Note: the PDK is modified. The flow below ran on IHP SG13G2 with a modified .lib file, in which the cells' delays, pin capacitances and power were randomly rescaled. The results are therefore not those of the original IHP SG13G2. The other PDK files (.lef, .gds, wire RC) are unchanged.

### src/rtl/pack_i64_stream_if.sv
// rtl/pack_i64_stream_if.sv - value-in / LEB128-byte-out stream bundle for pack_i64_stream
//
// Signals:
//   in_data   [63:0] signed value offered to the encoder
//   in_valid         in_data presented
//   in_ready         encoder can accept a value this cycle
//   out_byte  [7:0]  signed-LEB128 byte, bit 7 = continuation
//   out_valid        out_byte is valid
//   out_ready        sink accepts out_byte this cycle
//   out_last         out_byte is the final byte of the value
//   out_idx   [3:0]  byte index within the value (0..9)
// Modports: master = value source / byte sink side, slave = encoder side.

interface pack_i64_stream_if;
    logic [63:0] in_data;
    logic        in_valid;
    logic        in_ready;
    logic [7:0]  out_byte;
    logic        out_valid;
    logic        out_ready;
    logic        out_last;
    logic [3:0]  out_idx;

    modport master (
        output in_data, in_valid, out_ready,
        input  in_ready, out_byte, out_valid, out_last, out_idx
    );

    modport slave (
        input  in_data, in_valid, out_ready,
        output in_ready, out_byte, out_valid, out_last, out_idx
    );
endinterface

### src/rtl/pack_i64_stream.sv
// rtl/pack_i64_stream.sv - signed 64-bit to signed-LEB128 byte stream encoder
//
// Ports:
//   clk  sole clock, rising edge
//   rst  asynchronous active-high reset
//   bus  pack_i64_stream_if.slave: value in (in_data/in_valid/in_ready),
//        bytes out (out_byte/out_valid/out_ready/out_last/out_idx)
//
// One value is held at a time. The held value is shifted right by 7 after
// each accepted byte; the final byte's handshake cycle can accept the next
// value so consecutive values stream without a bubble.

module pack_i64_stream (
    input  logic             clk,
    input  logic             rst,
    pack_i64_stream_if.slave bus
);

    typedef enum logic {
        IDLE = 1'b0,
        SEND = 1'b1
    } state_t;

    state_t             state;
    state_t             state_nx;
    logic signed [63:0] val;
    logic signed [63:0] val_nx;
    logic [3:0]         idx;
    logic [3:0]         idx_nx;

    logic               fin;
    logic               send;
    logic               ready;
    logic [56:0]        rest;

    // rest is the held value arithmetically shifted right by 7. The byte is
    // final once the remaining bits are pure sign extension of payload bit 6;
    // the 10th byte always qualifies but is forced for safety.
    assign rest = val[63:7];
    assign fin  = (idx == 4'd9)
               || ((rest == '0) && !val[6])
               || ((rest == '1) &&  val[6]);
    assign send = (state == SEND);

    always_ff @(posedge clk or posedge rst) begin
        if (rst) begin
            state <= IDLE;
        end else begin
            state <= state_nx;
        end
    end

    always_ff @(posedge clk or posedge rst) begin
        if (rst) begin
            val <= '0;
            idx <= '0;
        end else begin
            val <= val_nx;
            idx <= idx_nx;
        end
    end

    always_comb begin
        state_nx = state;
        val_nx   = val;
        idx_nx   = idx;
        ready    = 1'b0;
        if (state == IDLE) begin
            ready = 1'b1;
            if (bus.in_valid) begin
                state_nx = SEND;
                val_nx   = bus.in_data;
                idx_nx   = 4'd0;
            end
        end else begin
            if (bus.out_ready) begin
                if (!fin) begin
                    val_nx = {{7{val[63]}}, val[63:7]};
                    idx_nx = idx + 4'd1;
                end else begin
                    // Final byte leaving: a new value may slip in this cycle.
                    ready = 1'b1;
                    if (bus.in_valid) begin
                        val_nx = bus.in_data;
                        idx_nx = 4'd0;
                    end else begin
                        state_nx = IDLE;
                    end
                end
            end
        end
    end

    // Byte-side outputs depend only on registered state; zeroed when idle.
    assign bus.in_ready  = ready;
    assign bus.out_valid = send;
    assign bus.out_last  = send & fin;
    assign bus.out_byte  = send ? {~fin, val[6:0]} : 8'h00;
    assign bus.out_idx   = send ? idx : 4'd0;

endmodule

### src/flat_wrapper.sv
// flat-port wrapper written by rule: the top's interface ports become plain ports
module pack_i64_stream_flat 
  (clk, rst, bus_in_data, bus_in_valid, bus_out_ready, bus_in_ready, bus_out_byte, bus_out_valid, bus_out_last, bus_out_idx);
  pack_i64_stream_if bus_i ();
  input  logic clk;
  input  logic rst;
  input wire logic [$bits(bus_i.in_data)-1:0] bus_in_data;
  input wire logic [$bits(bus_i.in_valid)-1:0] bus_in_valid;
  input wire logic [$bits(bus_i.out_ready)-1:0] bus_out_ready;
  output wire logic [$bits(bus_i.in_ready)-1:0] bus_in_ready;
  output wire logic [$bits(bus_i.out_byte)-1:0] bus_out_byte;
  output wire logic [$bits(bus_i.out_valid)-1:0] bus_out_valid;
  output wire logic [$bits(bus_i.out_last)-1:0] bus_out_last;
  output wire logic [$bits(bus_i.out_idx)-1:0] bus_out_idx;
  assign bus_i.in_data = bus_in_data;
  assign bus_i.in_valid = bus_in_valid;
  assign bus_i.out_ready = bus_out_ready;
  assign bus_in_ready = bus_i.in_ready;
  assign bus_out_byte = bus_i.out_byte;
  assign bus_out_valid = bus_i.out_valid;
  assign bus_out_last = bus_i.out_last;
  assign bus_out_idx = bus_i.out_idx;
  pack_i64_stream u_core (.clk(clk), .rst(rst), .bus(bus_i));
endmodule
### config.mk
export PLATFORM = ihp-sg13g2
export DESIGN_NAME = pack_i64_stream_flat
export DESIGN_NICKNAME = d
export VERILOG_FILES = /design/src/rtl/pack_i64_stream_if.sv /design/src/rtl/pack_i64_stream.sv /design/src/flat_wrapper.sv
export SDC_FILE = /design/constraint.sdc
export NUM_CORES = 1
export LEC_CHECK = 0
export ABC_AREA = 1
export BUFFER_PORTS_ARGS = -buffer_cell sg13g2_buf_2
export CORE_AREA = 17 17 179 166
export CTS_CLUSTER_SIZE = 7
export DETAILED_ROUTE_END_ITERATION = 12
export DIE_AREA = 0 0 196 183
export LIB_FILES = /design/modified/sg13g2_stdcell_typ_1p20V_25C.lib
export REMOVE_ABC_BUFFERS = 1
export SYNTH_ARGS = -nofsm -noshare
export SYNTH_HDL_FRONTEND = slang
export SYNTH_SLANG_ARGS = --single-unit
### constraint.sdc
create_clock -name clk -period 5.35 [get_ports clk]
set_clock_uncertainty 0.2 [all_clocks]
set_input_delay 1.3375 -clock clk [delete_from_list [all_inputs] [get_ports clk]]
set_output_delay 1.3375 -clock clk [all_outputs]
set_load 0.1 [all_outputs]
### ihp-sg13g2_excerpts/config.mk
# Some lines of ihp-sg13g2/config.mk
# A value set with ?= is a default, which the design's own settings replace.
export DONT_USE_CELLS += \
sg13g2_lgcp_1 \
sg13g2_sighold \
sg13g2_slgcp_1 \
sg13g2_dfrbp_2
export CORE_MARGIN ?= 17.5
export PLACE_DENSITY ?= 0.65
export MIN_ROUTING_LAYER    ?= Metal2
export MAX_ROUTING_LAYER    ?= Metal5
### ihp-sg13g2_excerpts/tech.lef
# Some lines of ihp-sg13g2/lef/sg13g2_tech.lef
LAYER Metal1
  TYPE ROUTING ;
  DIRECTION HORIZONTAL ;
  PITCH 0.42 ;
  WIDTH 0.16 ;
END Metal1
LAYER Metal2
  TYPE ROUTING ;
  DIRECTION VERTICAL ;
  PITCH 0.48 ;
  WIDTH 0.20 ;
END Metal2
LAYER Metal3
  TYPE ROUTING ;
  DIRECTION HORIZONTAL ;
  PITCH 0.42 ;
  WIDTH 0.20 ;
END Metal3
LAYER Metal4
  TYPE ROUTING ;
  DIRECTION VERTICAL ;
  PITCH 0.48 ;
  WIDTH 0.20 ;
END Metal4
LAYER Metal5
  TYPE ROUTING ;
  DIRECTION HORIZONTAL ;
  PITCH 0.42 ;
  WIDTH 0.20 ;
END Metal5
# Some lines of ihp-sg13g2/lef/sg13g2_stdcell.lef
SITE CoreSite
  CLASS CORE ;
  SIZE 0.48 BY 3.78 ;
END CoreSite
### ihp-sg13g2_excerpts/setRC.tcl
# Some lines of ihp-sg13g2/setRC.tcl
# kohm/um and pF/um, for estimates until the routed wires are extracted.
set_layer_rc -layer Metal2 -resistance 2.53519E-03 -capacitance 1.69121E-04
set_layer_rc -layer Metal3 -resistance 1.54329E-03 -capacitance 1.82832E-04
set_layer_rc -layer Metal4 -resistance 6.31424E-04 -capacitance 1.66454E-04
set_layer_rc -layer Metal5 -resistance 6.84051E-04 -capacitance 8.57431E-05
set_wire_rc -signal -resistance 2.07259E-03 -capacitance 1.73072E-04
set_wire_rc -clock -resistance 2.48603E-03 -capacitance 1.44812E-04
### ihp-sg13g2_excerpts/modified/cells.lib
/* Modified .lib (not the original IHP SG13G2 values) */
/* An excerpt, not the whole library; the values are the modified ones that the flow read. It holds,
   for a selection of cell families, the type with the most instances after synthesis (run 1). It
   also covers part of the worst setup path after synthesis (run 1). Delay tables are given for some
   arcs of that path, cut to the rows and columns near its slews and loads. The other tables are
   samples, cut to their first index points. Other cells, attributes and tables are omitted. */
/* /design/modified/sg13g2_stdcell_typ_1p20V_25C.lib (modified) */
library (sg13g2_stdcell_typ_1p20V_25C) {
  delay_model : table_lookup;
  capacitive_load_unit (1,pf);
  leakage_power_unit : "1pW";
  time_unit : "1ns";
  voltage_unit : "1V";
  input_threshold_pct_fall : 50;
  input_threshold_pct_rise : 50;
  nom_voltage : 1.2;
  output_threshold_pct_fall : 50;
  output_threshold_pct_rise : 50;
  slew_lower_threshold_pct_fall : 20;
  slew_lower_threshold_pct_rise : 20;
  slew_upper_threshold_pct_fall : 80;
  slew_upper_threshold_pct_rise : 80;
  power_lut_template (POWER_7x7ds1) {
    variable_1 : input_transition_time;
    variable_2 : total_output_net_capacitance;
  }
  lu_table_template (TIMING_DELAY_7x7ds1) {
    variable_1 : input_net_transition;
    variable_2 : total_output_net_capacitance;
  }
  power_lut_template (passive_POWER_7x1ds1) {
    variable_1 : input_transition_time;
  }
  cell (sg13g2_buf_8) {
    area : 23.5872;
    cell_leakage_power : 1198.35;
    pin (X) {
      direction : "output";
      function : "A";
      max_capacitance : 2.4;
      timing () {
        related_pin : "A";
        timing_sense : positive_unate;
        timing_type : combinational;
        cell_rise (TIMING_DELAY_7x7ds1) {
          index_1 ("0.0186, 0.0966, 0.174");
          index_2 ("0.001, 0.1872, 0.312");
          values ( \
            "0.0346396, 0.0798008, 0.106998", \
            "0.0580807, 0.103971, 0.131076", \
            "0.0733311, 0.120439, 0.147486" \
          );
        }
      }
    }
    pin (A) {
      direction : "input";
      capacitance : 0.00916538;
    }
  }
  cell (sg13g2_dfrbpq_1) {
    area : 48.9888;
    cell_leakage_power : 1271.18;
    pin (Q) {
      direction : "output";
      function : "IQ";
      max_capacitance : 0.3;
      timing () {
        related_pin : "CLK";
        timing_sense : non_unate;
        timing_type : rising_edge;
        cell_rise (TIMING_DELAY_7x7ds1) {
          index_1 ("0.0186, 0.0966");
          index_2 ("0.001, 0.0234, 0.039");
          values ( \
            "0.165691, 0.234849, 0.280764", \
            "0.205516, 0.275284, 0.321322" \
          );
        }
      }
    }
    pin (CLK) {
      direction : "input";
      capacitance : 0.00301895;
      internal_power () {
        rise_power (passive_POWER_7x1ds1) {
          index_1 ("0.0186, 0.0966, 0.174");
          values ( \
            "0.00961072, 0.00927463, 0.0092976" \
          );
        }
      }
    }
    pin (D) {
      direction : "input";
      capacitance : 0.00154739;
    }
    pin (RESET_B) {
      direction : "input";
      capacitance : 0.00554446;
    }
    ff (IQ,IQN) {
      clear : "RESET_B'";
      clocked_on : "CLK";
      next_state : "D";
    }
  }
  cell (sg13g2_inv_1) {
    area : 5.4432;
    cell_leakage_power : 177.669;
    pin (Y) {
      direction : "output";
      function : "!(A)";
      max_capacitance : 0.3;
      timing () {
        related_pin : "A";
        timing_sense : negative_unate;
        timing_type : combinational;
        cell_rise (TIMING_DELAY_7x7ds1) {
          index_1 ("0.0186, 0.0966");
          index_2 ("0.001, 0.0234, 0.039");
          values ( \
            "0.0240607, 0.0993294, 0.14992", \
            "0.0466051, 0.149033, 0.20164" \
          );
        }
      }
    }
    pin (A) {
      direction : "input";
      capacitance : 0.00283878;
    }
  }
  cell (sg13g2_nand2_1) {
    area : 7.2576;
    cell_leakage_power : 234.8;
    pin (Y) {
      direction : "output";
      function : "!(A*B)";
      max_capacitance : 0.3;
      timing () {
        related_pin : "A";
        timing_sense : negative_unate;
        timing_type : combinational;
        cell_rise (TIMING_DELAY_7x7ds1) {
          index_1 ("0.0186, 0.0966");
          index_2 ("0.001, 0.0234");
          values ( \
            "0.0179472, 0.0686196", \
            "0.0345274, 0.102315" \
          );
        }
      }
      internal_power () {
        related_pin : "B";
        rise_power (POWER_7x7ds1) {
          index_1 ("0.0186, 0.0966, 0.174");
          index_2 ("0.001, 0.0234, 0.039");
          values ( \
            "0.00170715, 0.00183627, 0.00181467", \
            "0.00157364, 0.00171714, 0.00172169", \
            "0.00167546, 0.00166317, 0.00169565" \
          );
        }
      }
    }
    pin (A) {
      direction : "input";
      capacitance : 0.00239532;
    }
    pin (B) {
      direction : "input";
      capacitance : 0.00247184;
    }
  }
  cell (sg13g2_nor2_1) {
    area : 7.2576;
    cell_leakage_power : 142.628;
    pin (Y) {
      direction : "output";
      function : "!(A+B)";
      max_capacitance : 0.3;
      timing () {
        related_pin : "A";
        timing_sense : negative_unate;
        timing_type : combinational;
        cell_fall (TIMING_DELAY_7x7ds1) {
          index_1 ("0.0186, 0.0966");
          index_2 ("0.001, 0.0234, 0.039");
          values ( \
            "0.020872, 0.0636274, 0.0923433", \
            "0.0426925, 0.102295, 0.133152" \
          );
        }
      }
    }
    pin (A) {
      direction : "input";
      capacitance : 0.00294946;
    }
    pin (B) {
      direction : "input";
      capacitance : 0.00283149;
    }
  }
  cell (sg13g2_nor2_2) {
    area : 10.8864;
    pin (Y) {
      direction : "output";
      function : "!(A+B)";
      max_capacitance : 0.3;
      timing () {
        related_pin : "A";
        timing_sense : negative_unate;
        timing_type : combinational;
        cell_rise (TIMING_DELAY_7x7ds1) {
          index_1 ("0.0186, 0.0966, 0.174");
          index_2 ("0.0648, 0.108");
          values ( \
            "0.18778, 0.291384", \
            "0.214269, 0.318195", \
            "0.237524, 0.341721" \
          );
        }
      }
    }
    pin (A) {
      direction : "input";
      capacitance : 0.00562922;
    }
    pin (B) {
      direction : "input";
      capacitance : 0.00543619;
    }
  }
  cell (sg13g2_o21ai_1) {
    area : 9.072;
    cell_leakage_power : 359.658;
    pin (Y) {
      direction : "output";
      function : "!((A1+A2)*B1)";
      max_capacitance : 0.3;
      timing () {
        related_pin : "A1";
        timing_sense : negative_unate;
        timing_type : combinational;
        cell_rise (TIMING_DELAY_7x7ds1) {
          index_1 ("0.0186, 0.0966, 0.174");
          index_2 ("0.001, 0.0234, 0.039");
          values ( \
            "0.0574837, 0.192319, 0.284646", \
            "0.0819995, 0.220188, 0.312758", \
            "0.0979402, 0.244038, 0.336947" \
          );
        }
      }
      internal_power () {
        related_pin : "B1";
        rise_power (POWER_7x7ds1) {
          index_1 ("0.0186, 0.0966, 0.174");
          index_2 ("0.001, 0.0234");
          values ( \
            "0.00181245, 0.00236207", \
            "0.00164831, 0.00210947", \
            "0.001807, 0.00195466" \
          );
        }
      }
    }
    pin (A1) {
      direction : "input";
      capacitance : 0.00296696;
    }
    pin (A2) {
      direction : "input";
      capacitance : 0.00293973;
    }
    pin (B1) {
      direction : "input";
      capacitance : 0.00282447;
    }
  }
  cell (sg13g2_or2_1) {
    area : 9.072;
    cell_leakage_power : 186.13;
    pin (X) {
      direction : "output";
      function : "(A+B)";
      max_capacitance : 0.3;
      timing () {
        related_pin : "A";
        timing_sense : positive_unate;
        timing_type : combinational;
        cell_rise (TIMING_DELAY_7x7ds1) {
          index_1 ("0.0186, 0.0966");
          index_2 ("0.001, 0.0234");
          values ( \
            "0.0467844, 0.101543", \
            "0.0776302, 0.132823" \
          );
        }
      }
    }
    pin (A) {
      direction : "input";
      capacitance : 0.0025675;
    }
    pin (B) {
      direction : "input";
      capacitance : 0.002389;
    }
  }
}
# results with the modified .lib
* Cells and area after synthesis (run 1), for the excerpt's cell types *
cells by type
  library cell      number  area (um2)
  nand2_1           134     972.5
  o21ai_1           107     970.7
  inv_1             98      533.4
  dfrbpq_1          69      3380.2
  nor2_1            48      348.4
  buf_8             13      306.6
  nor2_2            5       54.4
  or2_1             1       9.1
  other types (13)  166     1542.2
  total             641     8117.6

* Cell delays on the worst setup path before layout (run 1) *
Ideal clock, no wire load.

start of the path
  kind = input-to-output
  input arrival = 1.3375 ns

arcs
  library cell  pins    transitions   slew at the input (ns)  fanout  load capacitance (pF)  cell delay (ns)
  nor2_1        A -> Y  rise -> fall  0.0000                  2       0.0085                 0.0286
  nor2_2        A -> Y  fall -> rise  0.0312                  2       0.1024                 0.2823

end of the path
  arrival = 1.6484 ns
  required time = 3.8125 ns
  setup slack = 2.1641 ns

# results with the modified .lib
==> impl_metrics.py, run 1 <==
metrics = {
    "floorplanning": {
        "initial_core_util": 0.350,
        "die_h_um": 183,
        "dieArea_um2": 35900,
        "die_w_um": 196,
        "core_um2": 23200,
        "tapcell.inserted": 0,
        "ios": 83,
        "placementRows": 38,
    },
    "setup_path": {
        "startpoint_type": "input port",
        "crit_type": "in -> out",
        "path_cells": "buf_2 -> nor2_1 -> nor2_2 -> buf_2",
        "slowest_stage": "buf_2",
        "critPathCaptureType": "output port",
        "reg2reg_slack_ns": 3.67,
        "crit-reg2reg-launch": "u_core.val[54]$_DFFE_PP0P_",
        "critPathArrivalTime_ns": 1.61,
        "required_ns": 3.81,
        "path_buf_inv": 2,
        "cp_top_family": "buffers and inverters",
        "slowest_delay_ns": 0.12,
        "cpMostUsedCell": "buf_2",
        "cp_max_fo": 2,
        "r2r-end": "u_core.val[51]$_DFFE_PP0P_",
        "r2r_cells": 16,
    },
    "cells_and_area": {
        "drive_gt1_frac": 0.171,
        "most-common-layout-cells": "nand2_1, inv_1, o21ai_1, nand3_1, buf_2",
        "layout_commonest_cell": "nand2_1",
        "final_area_um2": 9560,
        "layout.nets": 833,
        "antenna_cells": 0,
        "fin_util": 0.413,
        "area_growth_pct": 17.7,
    },
    "placement": {
        "dp_hpwl_um": 13500,
        "dpl_cell_area_um2": 8750,
        "place.gp.congestion": 0.495,
        "port_buffers": 82,
    },
    "timing": {
        "hold_ws_ns": 0.0997,
        "setup_viol": 0,
        "fmax_mhz": 318,
        "fin_setup_tns_ns": 0,
        "hold_viol": 0,
        "rsz0062_at_grt": "no",
        "slew_viol_final": 0,
        "worst_slew_pin_slew_ns": 0.201,
        "slew_headroom": 0.920,
        "drv_fanout": 1,
        "post-route-period-util": 0.588,
        "fin_crit_ns": 3.15,
    },
    "routing": {
        "drc_errors": 0,
        "wl_metal4_um": 169,
        "dr_wl_metal3_um": 8210,
        "via_per_inst": 5.25,
        "highest_layer": "Metal4",
        "metal2Wirelength_um": 8180,
        "via_count": 4060,
        "drt-initial-drc-count": 180,
        "antenna_left": 0,
        "routed_wl_um": 16600,
        "avgRoutedWirePerCell_um": 21.4,
        "firstDrtPassIters": 4,
    },
    "clocking": {
        "cts_hold_buffers": 0,
        "h-tree-depth": 4,
        "cts_tree": "built",
        "clkSinkCount": 69,
        "ctsResizeCount": 0,
        "path_clk_slew_ns": 0.01,
        "cts_buffers": 17,
        "cts_setup_buffers": 0,
        "clockBufferDepth": 2,
        "clock_latency_ns": 0.18,
        "clk_root_buffer_cell": "buf_8",
    },
    "yosys": {
        "yosys_warnings": 1,
        "ys_ff_latch": 69,
        "synth_top_area_cell": "dfrbpq_1",
        "yosysTopAreaCellShare": 0.416,
        "syn_area_um2": 8120,
        "ys_types": 21,
        "synth_area_leaders": "dfrbpq_1, nand2_1, o21ai_1, nand3_1, inv_1",
        "syn_area_per_cell_um2": 12.7,
        "syn_inst": 641,
        "ys_seq_area_frac": 0.416,
    },
    "status": {
        "status": "complete, but fails checks",
        "violations": "fanout limit",
    },
    "run": {
        "max_cap_violations": 0,
    },
    "global_route": {
        "grt_pass1_vias": 4389,
        "antenna_found_initial": 0,
        "grt_max_degree": 17,
        "gr-total-overflow": 0,
        "grt_first_pass_wirelength_um": 26400,
        "track_usage": 0.0636,
    },
    "pwr": {
        "p_int_uw": 1370,
        "pwr-share-clk": 0.220,
        "p_per_area_nw_per_um2": 222,
        "ir_drop_v": 0.00536,
        "fin_total_pwr_uw": 2120,
        "p_leak_uw": 2.19,
        "switchingPower_uw": 748,
        "seq_power_share": 0.466,
        "switching_share": 0.353,
        "combPwrFrac": 0.314,
    },
    "hold_path": {
        "hp-start": "u_core.val[34]$_DFFE_PP0P_",
        "whs_path_depth": 2,
        "worst_hold_path_type": "reg -> reg",
        "holdPathEnd": "u_core.val[34]$_DFFE_PP0P_",
    },
}
routing by layer:
layer,global-route usage,vias up
Metal3,0.113,37
Metal2,0.143,1708
Metal1,-,2315
Metal4,0.000623,0
Metal5,0,-
area by class of cell:
type,count,area (um2)
Multi-Input combinational cell,418,3510
Clock inverter,11,59.9
Clock buffer,17,749
Sequential cell,69,3380
Inverter,116,675
Fill cell,1540,13600
Timing Repair Buffer,143,1190
power groups by stage:
stage	clock network [uW]	logic [uW]	registers [uW]
floorplan	0	509	962
global placement	0	664	984
detailed placement	0	668	988
CTS	471	673	987
global route	494	761	1010
finish	466	666	987
tightest hold or removal path: stages (launching register included):
cell	delay [ns]
dfrbpq_1	0.19
nand3_1	0.04
nand2_1	0.03
metrics by stage:
stage	std cells	setup WS [ns]
floorplan	603	2.05
global placement	746	2.20
detailed placement	746	2.20
CTS	774	2.20
global route	774	2.18
finish	774	2.20
Yosys cell counts:
| cell type | instances |
|---|---|
| buf_1 | 11 |
| buf_2 | 6 |
| buf_4 | 8 |
| buf_8 | 13 |
| dfrbpq_1 | 69 |
| inv_1 | 98 |
| inv_2 | 17 |
| inv_8 | 1 |
| nand2_1 | 134 |
| nand2_2 | 7 |
| nand2b_1 | 11 |
| nand3_1 | 84 |
| nand4_1 | 2 |
| nor2_1 | 48 |
| nor2_2 | 5 |
| nor2b_1 | 6 |
| nor2b_2 | 1 |
| nor3_1 | 10 |
| nor3_2 | 2 |
| o21ai_1 | 107 |
| or2_1 | 1 |
kinds of logic after synthesis:
family / share of synthesized area
compound gates: 0.120
buf+inv: 0.152
flops: 0.416
simple gates: 0.312
sequential cells by signal, summed over array words and instances, names as in the netlist:
signal                count
u_core.val               64
u_core.idx                4
u_core.bus.out_valid      1
how the worst max path moves through the flow:
stage                        startpoint                             end  depth (start not counted)
after floorplan                     rst  u_core.bus.out_valid$_DFF_PP0_                          1
after global placement    bus_out_ready                    bus_in_ready                          4
after detailed placement  bus_out_ready                    bus_in_ready                          4
after CTS                 bus_out_ready                    bus_in_ready                          4
after global routing      bus_out_ready                    bus_in_ready                          4
final                     bus_out_ready                    bus_in_ready                          4
No activity file was read; power rests on OpenSTA's default activity.
==> run 2, diff against run 1 <==
clock period = 2.7 ns   (was 5.35 ns; I/O delays follow)
# results with the modified .lib
==> run 2 against run 1 <==
Against the previous run: the run still ends with fanout limit unresolved; count of clock-buffer cells in the layout unchanged; largest power group unchanged; setup slack worse by 1.5 ns; total power up 99%; highest routed layer unchanged; design area about the same; core utilization about the same; first-iteration DRC count up 5.0%; clock power up 100%; global-route usage up 0.40 points; cell count up 0.13%.
==> impl_metrics.py, run 2 (synthesized netlist as in run 1, its figures left out) <==
metrics = {
    "setup_path": {
        "required_ns": 1.82,
        "cp-endpoint": "bus_in_ready",
        "worst-path-stages": 11,
        "crit-reg2reg-launch": "u_core.val[63]$_DFFE_PP0P_",
        "critPathCaptureType": "output port",
        "r2r-end": "u_core.val[35]$_DFFE_PP0P_",
        "cp_top_family": "simple AND/OR/NAND/NOR gates",
        "critPathArrivalTime_ns": 1.17,
        "slowest_delay_ns": 0.22,
        "startpoint": "u_core.val[63]$_DFFE_PP0P_",
        "path_buf_inv": 2,
        "slowest_stage": "dfrbpq_1",
        "crit_type": "reg -> out",
        "reg2reg_slack_ns": 1.02,
        "r2r_cells": 16,
        "path_cells": "nand2_1 -> nor3_1 -> nand2_1 -> nor2_2 -> nand2_2 -> nor2_2 -> nor2_2 -> nand2_2 -> inv_8 -> nor2_2 -> buf_2",
        "startpoint_type": "flip-flop",
        "cp_max_fo": 8,
        "cpMostUsedCell": "nor2_2",
    },
    "cells_and_area": {
        "fillers": 1502,
        "fin_util": 0.413,
        "stdcell_count": 775,
        "layout_commonest_cell": "nand2_1",
        "drive_gt1_frac": 0.170,
        "most-common-layout-cells": "nand2_1, inv_1, o21ai_1, nand3_1, buf_2",
        "regMostFlops": "u_core.val",
        "area_growth_pct": 17.8,
        "largest_reg_flops": 64,
        "antenna_cells": 0,
        "layout.nets": 834,
    },
    "routing": {
        "routed_wl_um": 17400,
        "drc_errors": 0,
        "drt-initial-drc-count": 189,
        "via_count": 4165,
        "antenna_left": 0,
        "via_per_inst": 5.37,
        "avgRoutedWirePerCell_um": 22.4,
        "firstDrtPassIters": 4,
    },
    "clocking": {
        "clock_latency_ns": 0.18,
        "cts_buffers": 17,
        "clockBufferDepth": 2,
        "cts_hold_buffers": 0,
        "cts_tree": "built",
        "h-tree-depth": 4,
        "path_clk_slew_ns": 0.02,
        "clkSinkCount": 69,
        "cts_setup_buffers": 0,
        "ctsResizeCount": 0,
        "clk_root_buffer_cell": "buf_8",
    },
    "timing": {
        "worst_slew_pin_slew_ns": 0.199,
        "post-route-period-util": 0.757,
        "setup_viol": 0,
        "fmax_mhz": 489,
        "slew_headroom": 0.921,
        "layout_setup_ws_ns": 0.656,
        "hold_viol": 0,
        "slew_viol_final": 0,
        "drv_fanout": 1,
        "fin_crit_ns": 2.04,
        "rsz0062_at_grt": "no",
        "fin_setup_tns_ns": 0,
    },
    "pwr": {
        "ir_drop_v": 0.0100,
        "p_leak_uw": 2.22,
        "p_per_area_nw_per_um2": 441,
    },
    "floorplanning": {
        "initial_core_util": 0.350,
        "placementRows": 38,
        "die_h_um": 183,
        "core_um2": 23200,
        "tapcell.inserted": 0,
        "die_w_um": 196,
        "dieArea_um2": 35900,
        "ios": 83,
    },
    "hold_path": {
        "hp-start": "u_core.val[45]$_DFFE_PP0P_",
        "worst_hold_path_type": "reg -> reg",
    },
    "placement": {
        "port_buffers": 82,
        "dp_cells": 747,
        "place.gp.congestion": 0.498,
        "dp_hpwl_um": 14100,
        "pre_cts_ws_ns": 0.842,
    },
    "status": {
        "violations": "fanout limit",
        "status": "complete, but fails checks",
    },
    "global_route": {
        "grt_pass1_vias": 4350,
        "track_usage": 0.0675,
        "gr-total-overflow": 0,
        "grt_max_degree": 17,
        "grt_first_pass_wirelength_um": 27500,
        "antenna_found_initial": 0,
    },
    "run": {
        "max_cap_violations": 0,
    },
}
[run 2: layer usage]
layer	wire length, um	GRT usage
Metal3	8420	0.117
Metal4	392	0
Metal5	0	0
Metal2	8570	0.158
[run 2: stage by stage]
step	power [uW]	hold WS (ns)	instance area (um2)
6_report	4220	0.0980	9560
5_1_grt	4500	0.115	9560
4_1_cts	4240	0.0991	9560
3_5_place_dp	3290	0.0905	8750
3_3_place_gp	3280	0.0872	8750
2_1_floorplan	2910	0.0750	7560
[run 2: worst min-delay path by stage]
stage,end,cells past startpoint
CTS,u_core.val[45]$_DFFE_PP0P_,2
floorplan,u_core.val[37]$_DFFE_PP0P_,2
global placement,u_core.val[34]$_DFFE_PP0P_,2
finish,u_core.val[45]$_DFFE_PP0P_,2
detailed placement,u_core.val[34]$_DFFE_PP0P_,2
global route,u_core.val[34]$_DFFE_PP0P_,2
[run 2: final cells by class]
cell class / count / area [um2] / area share
Multi-Input combinational cell: 418 / 3510 / 0.367
Sequential cell: 69 / 3380 / 0.353
Timing Repair Buffer: 144 / 1190 / 0.125
Clock buffer: 17 / 749 / 0.0784
Inverter: 116 / 675 / 0.0706
Clock inverter: 11 / 59.9 / 0.00626
[run 2: worst min-delay path: stages (launching register included)]
cell and delay [ns]:
dfrbpq_1 0.19, nand3_1 0.04, nand2_1 0.03
[run 2: power breakdown]
part / total [uW] / switching (uW) / internal [uW]
Combinational: 1330 / 908 / 421
Sequential: 1960 / 204 / 1750
Clock: 932 / 391 / 539
==> run 3, diff against run 2 <==
clock period = 1.7 ns   (was 2.7 ns; I/O delays follow)
# results with the modified .lib
==> run 3 against run 2 <==
Against the previous run: the run still ends with fanout limit unresolved; register-to-register slack lost 0.90 ns; cell count grew 2.8%; critical path depth grew 1; global-route usage grew 0.20 points; core utilization grew 1.6 points; non-clock buffer count grew 22; sequential power grew 60%; count of clock-buffer cells in the layout is the same; critical endpoint unchanged.
==> impl_metrics.py, run 3 (synthesized netlist as in run 1, its figures left out) <==
metrics = {
    "setup_path": {
        "slowest_delay_ns": 0.20,
        "path_cells": "nor2_2 -> nand2_2 -> nor2_2 -> nand2_1 -> nor2_1 -> nand2_2 -> nand2_2 -> nor2_2 -> nand2_2 -> inv_8 -> nor2_2 -> buf_8",
        "crit-reg2reg-launch": "u_core.val[58]$_DFFE_PP0P_",
        "cp_top_family": "simple AND/OR/NAND/NOR gates",
        "required_ns": 1.07,
        "critPathCaptureType": "output port",
        "path_buf_inv": 2,
        "startpoint": "u_core.val[58]$_DFFE_PP0P_",
        "crit_type": "reg -> out",
        "startpoint_type": "flip-flop",
        "slowest_stage": "dfrbpq_1",
        "critPathArrivalTime_ns": 1.02,
        "cp_max_fo": 4,
    },
    "floorplanning": {
        "placementRows": 38,
        "initial_core_util": 0.350,
        "core_um2": 23200,
        "die_h_um": 183,
        "die_w_um": 196,
        "ios": 83,
        "dieArea_um2": 35900,
        "tapcell.inserted": 0,
    },
    "timing": {
        "hold_ws_ns": 0.0983,
        "worst_slew_pin_slew_ns": 0.273,
        "layout_setup_ws_ns": 0.0505,
        "setup_viol": 0,
        "drv_fanout": 1,
        "fin_crit_ns": 1.65,
        "slew_headroom": 0.891,
        "fmax_mhz": 606,
        "rsz0062_at_grt": "yes",
        "hold_viol": 0,
        "slew_viol_final": 0,
        "post-route-period-util": 0.970,
    },
    "cells_and_area": {
        "layout.nets": 856,
        "fin_util": 0.429,
        "layout_commonest_cell": "nand2_1",
        "antenna_cells": 0,
        "drive_gt1_frac": 0.236,
        "stdcell_count": 797,
        "most-common-layout-cells": "nand2_1, o21ai_1, inv_1, buf_2, nand3_1",
        "largest_reg_flops": 64,
        "area_growth_pct": 22.3,
        "regMostFlops": "u_core.val",
    },
    "pwr": {
        "p_per_area_nw_per_um2": 695,
        "p_leak_uw": 2.15,
        "ir_drop_v": 0.0272,
        "fin_total_pwr_uw": 6910,
    },
    "placement": {
        "pre_cts_ws_ns": 0.128,
        "dp_cells": 757,
        "port_buffers": 82,
        "dp_hpwl_um": 14600,
        "place.gp.congestion": 0.519,
    },
    "routing": {
        "drc_errors": 0,
        "avgRoutedWirePerCell_um": 23.1,
        "via_per_inst": 5.42,
        "routed_wl_um": 18400,
        "via_count": 4316,
        "antenna_left": 0,
        "drt-initial-drc-count": 239,
        "firstDrtPassIters": 4,
    },
    "status": {
        "violations": "fanout limit",
        "status": "complete, but fails checks",
    },
    "hold_path": {
        "hp-start": "u_core.val[48]$_DFFE_PP0P_",
        "worst_hold_path_type": "reg -> reg",
    },
    "run": {
        "max_cap_violations": 0,
    },
    "global_route": {
        "grt_pass1_vias": 4586,
        "gr-total-overflow": 0,
        "grt_first_pass_wirelength_um": 28700,
        "antenna_found_initial": 0,
        "track_usage": 0.0696,
        "grt_max_degree": 17,
    },
    "clocking": {
        "cts_tree": "built",
        "clock_latency_ns": 0.18,
        "cts_buffers": 17,
        "h-tree-depth": 4,
        "clk_root_buffer_cell": "buf_8",
        "path_clk_slew_ns": 0.02,
        "clkSinkCount": 69,
        "clockBufferDepth": 2,
        "cts_hold_buffers": 0,
    },
}
run 3: final timing paths:
check	slack (ns)	depth (start not counted)	end
max	0.05	12	bus_in_ready
min	0.1	2	u_core.val[48]$_DFFE_PP0P_
max reg2reg	0.12	18	u_core.val[50]$_DFFE_PP0P_
min reg2reg	0.1	2	u_core.val[48]$_DFFE_PP0P_
max in group asynchronous	0.63	4	u_core.val[45]$_DFFE_PP0P_
min in group asynchronous	0.45	2	u_core.val[9]$_DFFE_PP0P_
run 3: repair_timing:
| item | CTS | global route |
|---|---|---|
| gates resized for setup | 21 | 28 |
| pin swaps | 5 | 10 |
| setup buffers | 2 | 10 |
| setup endpoints to repair | 1 | 15 |
run 3: report_power, final:
part,switching [uW],internal [uW]
sequential,329,2820
combinational,1550,718
clock,633,857
run 3: metal layers:
layer / vias to the layer above / global-route usage / routed length (um)
Metal5: - / 0 / 6
Metal4: 4 / 0.00349 / 705
Metal3: 96 / 0.121 / 8860
Metal2: 1848 / 0.158 / 8820
Metal1: 2368 / - / -
run 3: area by class of cell:
type                    instances  area [um2]
fillers                      1528       13200
multi-input cells             418        3620
flip-flops and latches         69        3410
repair buffers                166        1400
clock buffers                  17         749
inverters                     116         684
clock inverters                11        59.9
run 3: worst reg2reg max path: stages (launching register included):
cell	delay, ns
dfrbpq_1	0.20
nor2_2	0.06
nand2_2	0.05
nor2_2	0.05
nand2_1	0.05
nor2_1	0.07
nand2_2	0.04
nand2_2	0.04
nor2_2	0.05
nand2_2	0.05
buf_1	0.05
buf_1	0.08
buf_1	0.10
buf_1	0.10
buf_1	0.10
nand3_1	0.07
o21ai_1	0.04
nand2_1	0.04
nand2_1	0.02
run 3: metrics by stage:
step           cell area, um2  setup TNS (ns)
2_1_floorplan            7560          -71.92
3_3_place_gp             8870               0
4_1_cts                  9770               0
3_5_place_dp             8870               0
6_report                 9930               0
5_1_grt                  9930         -0.0470
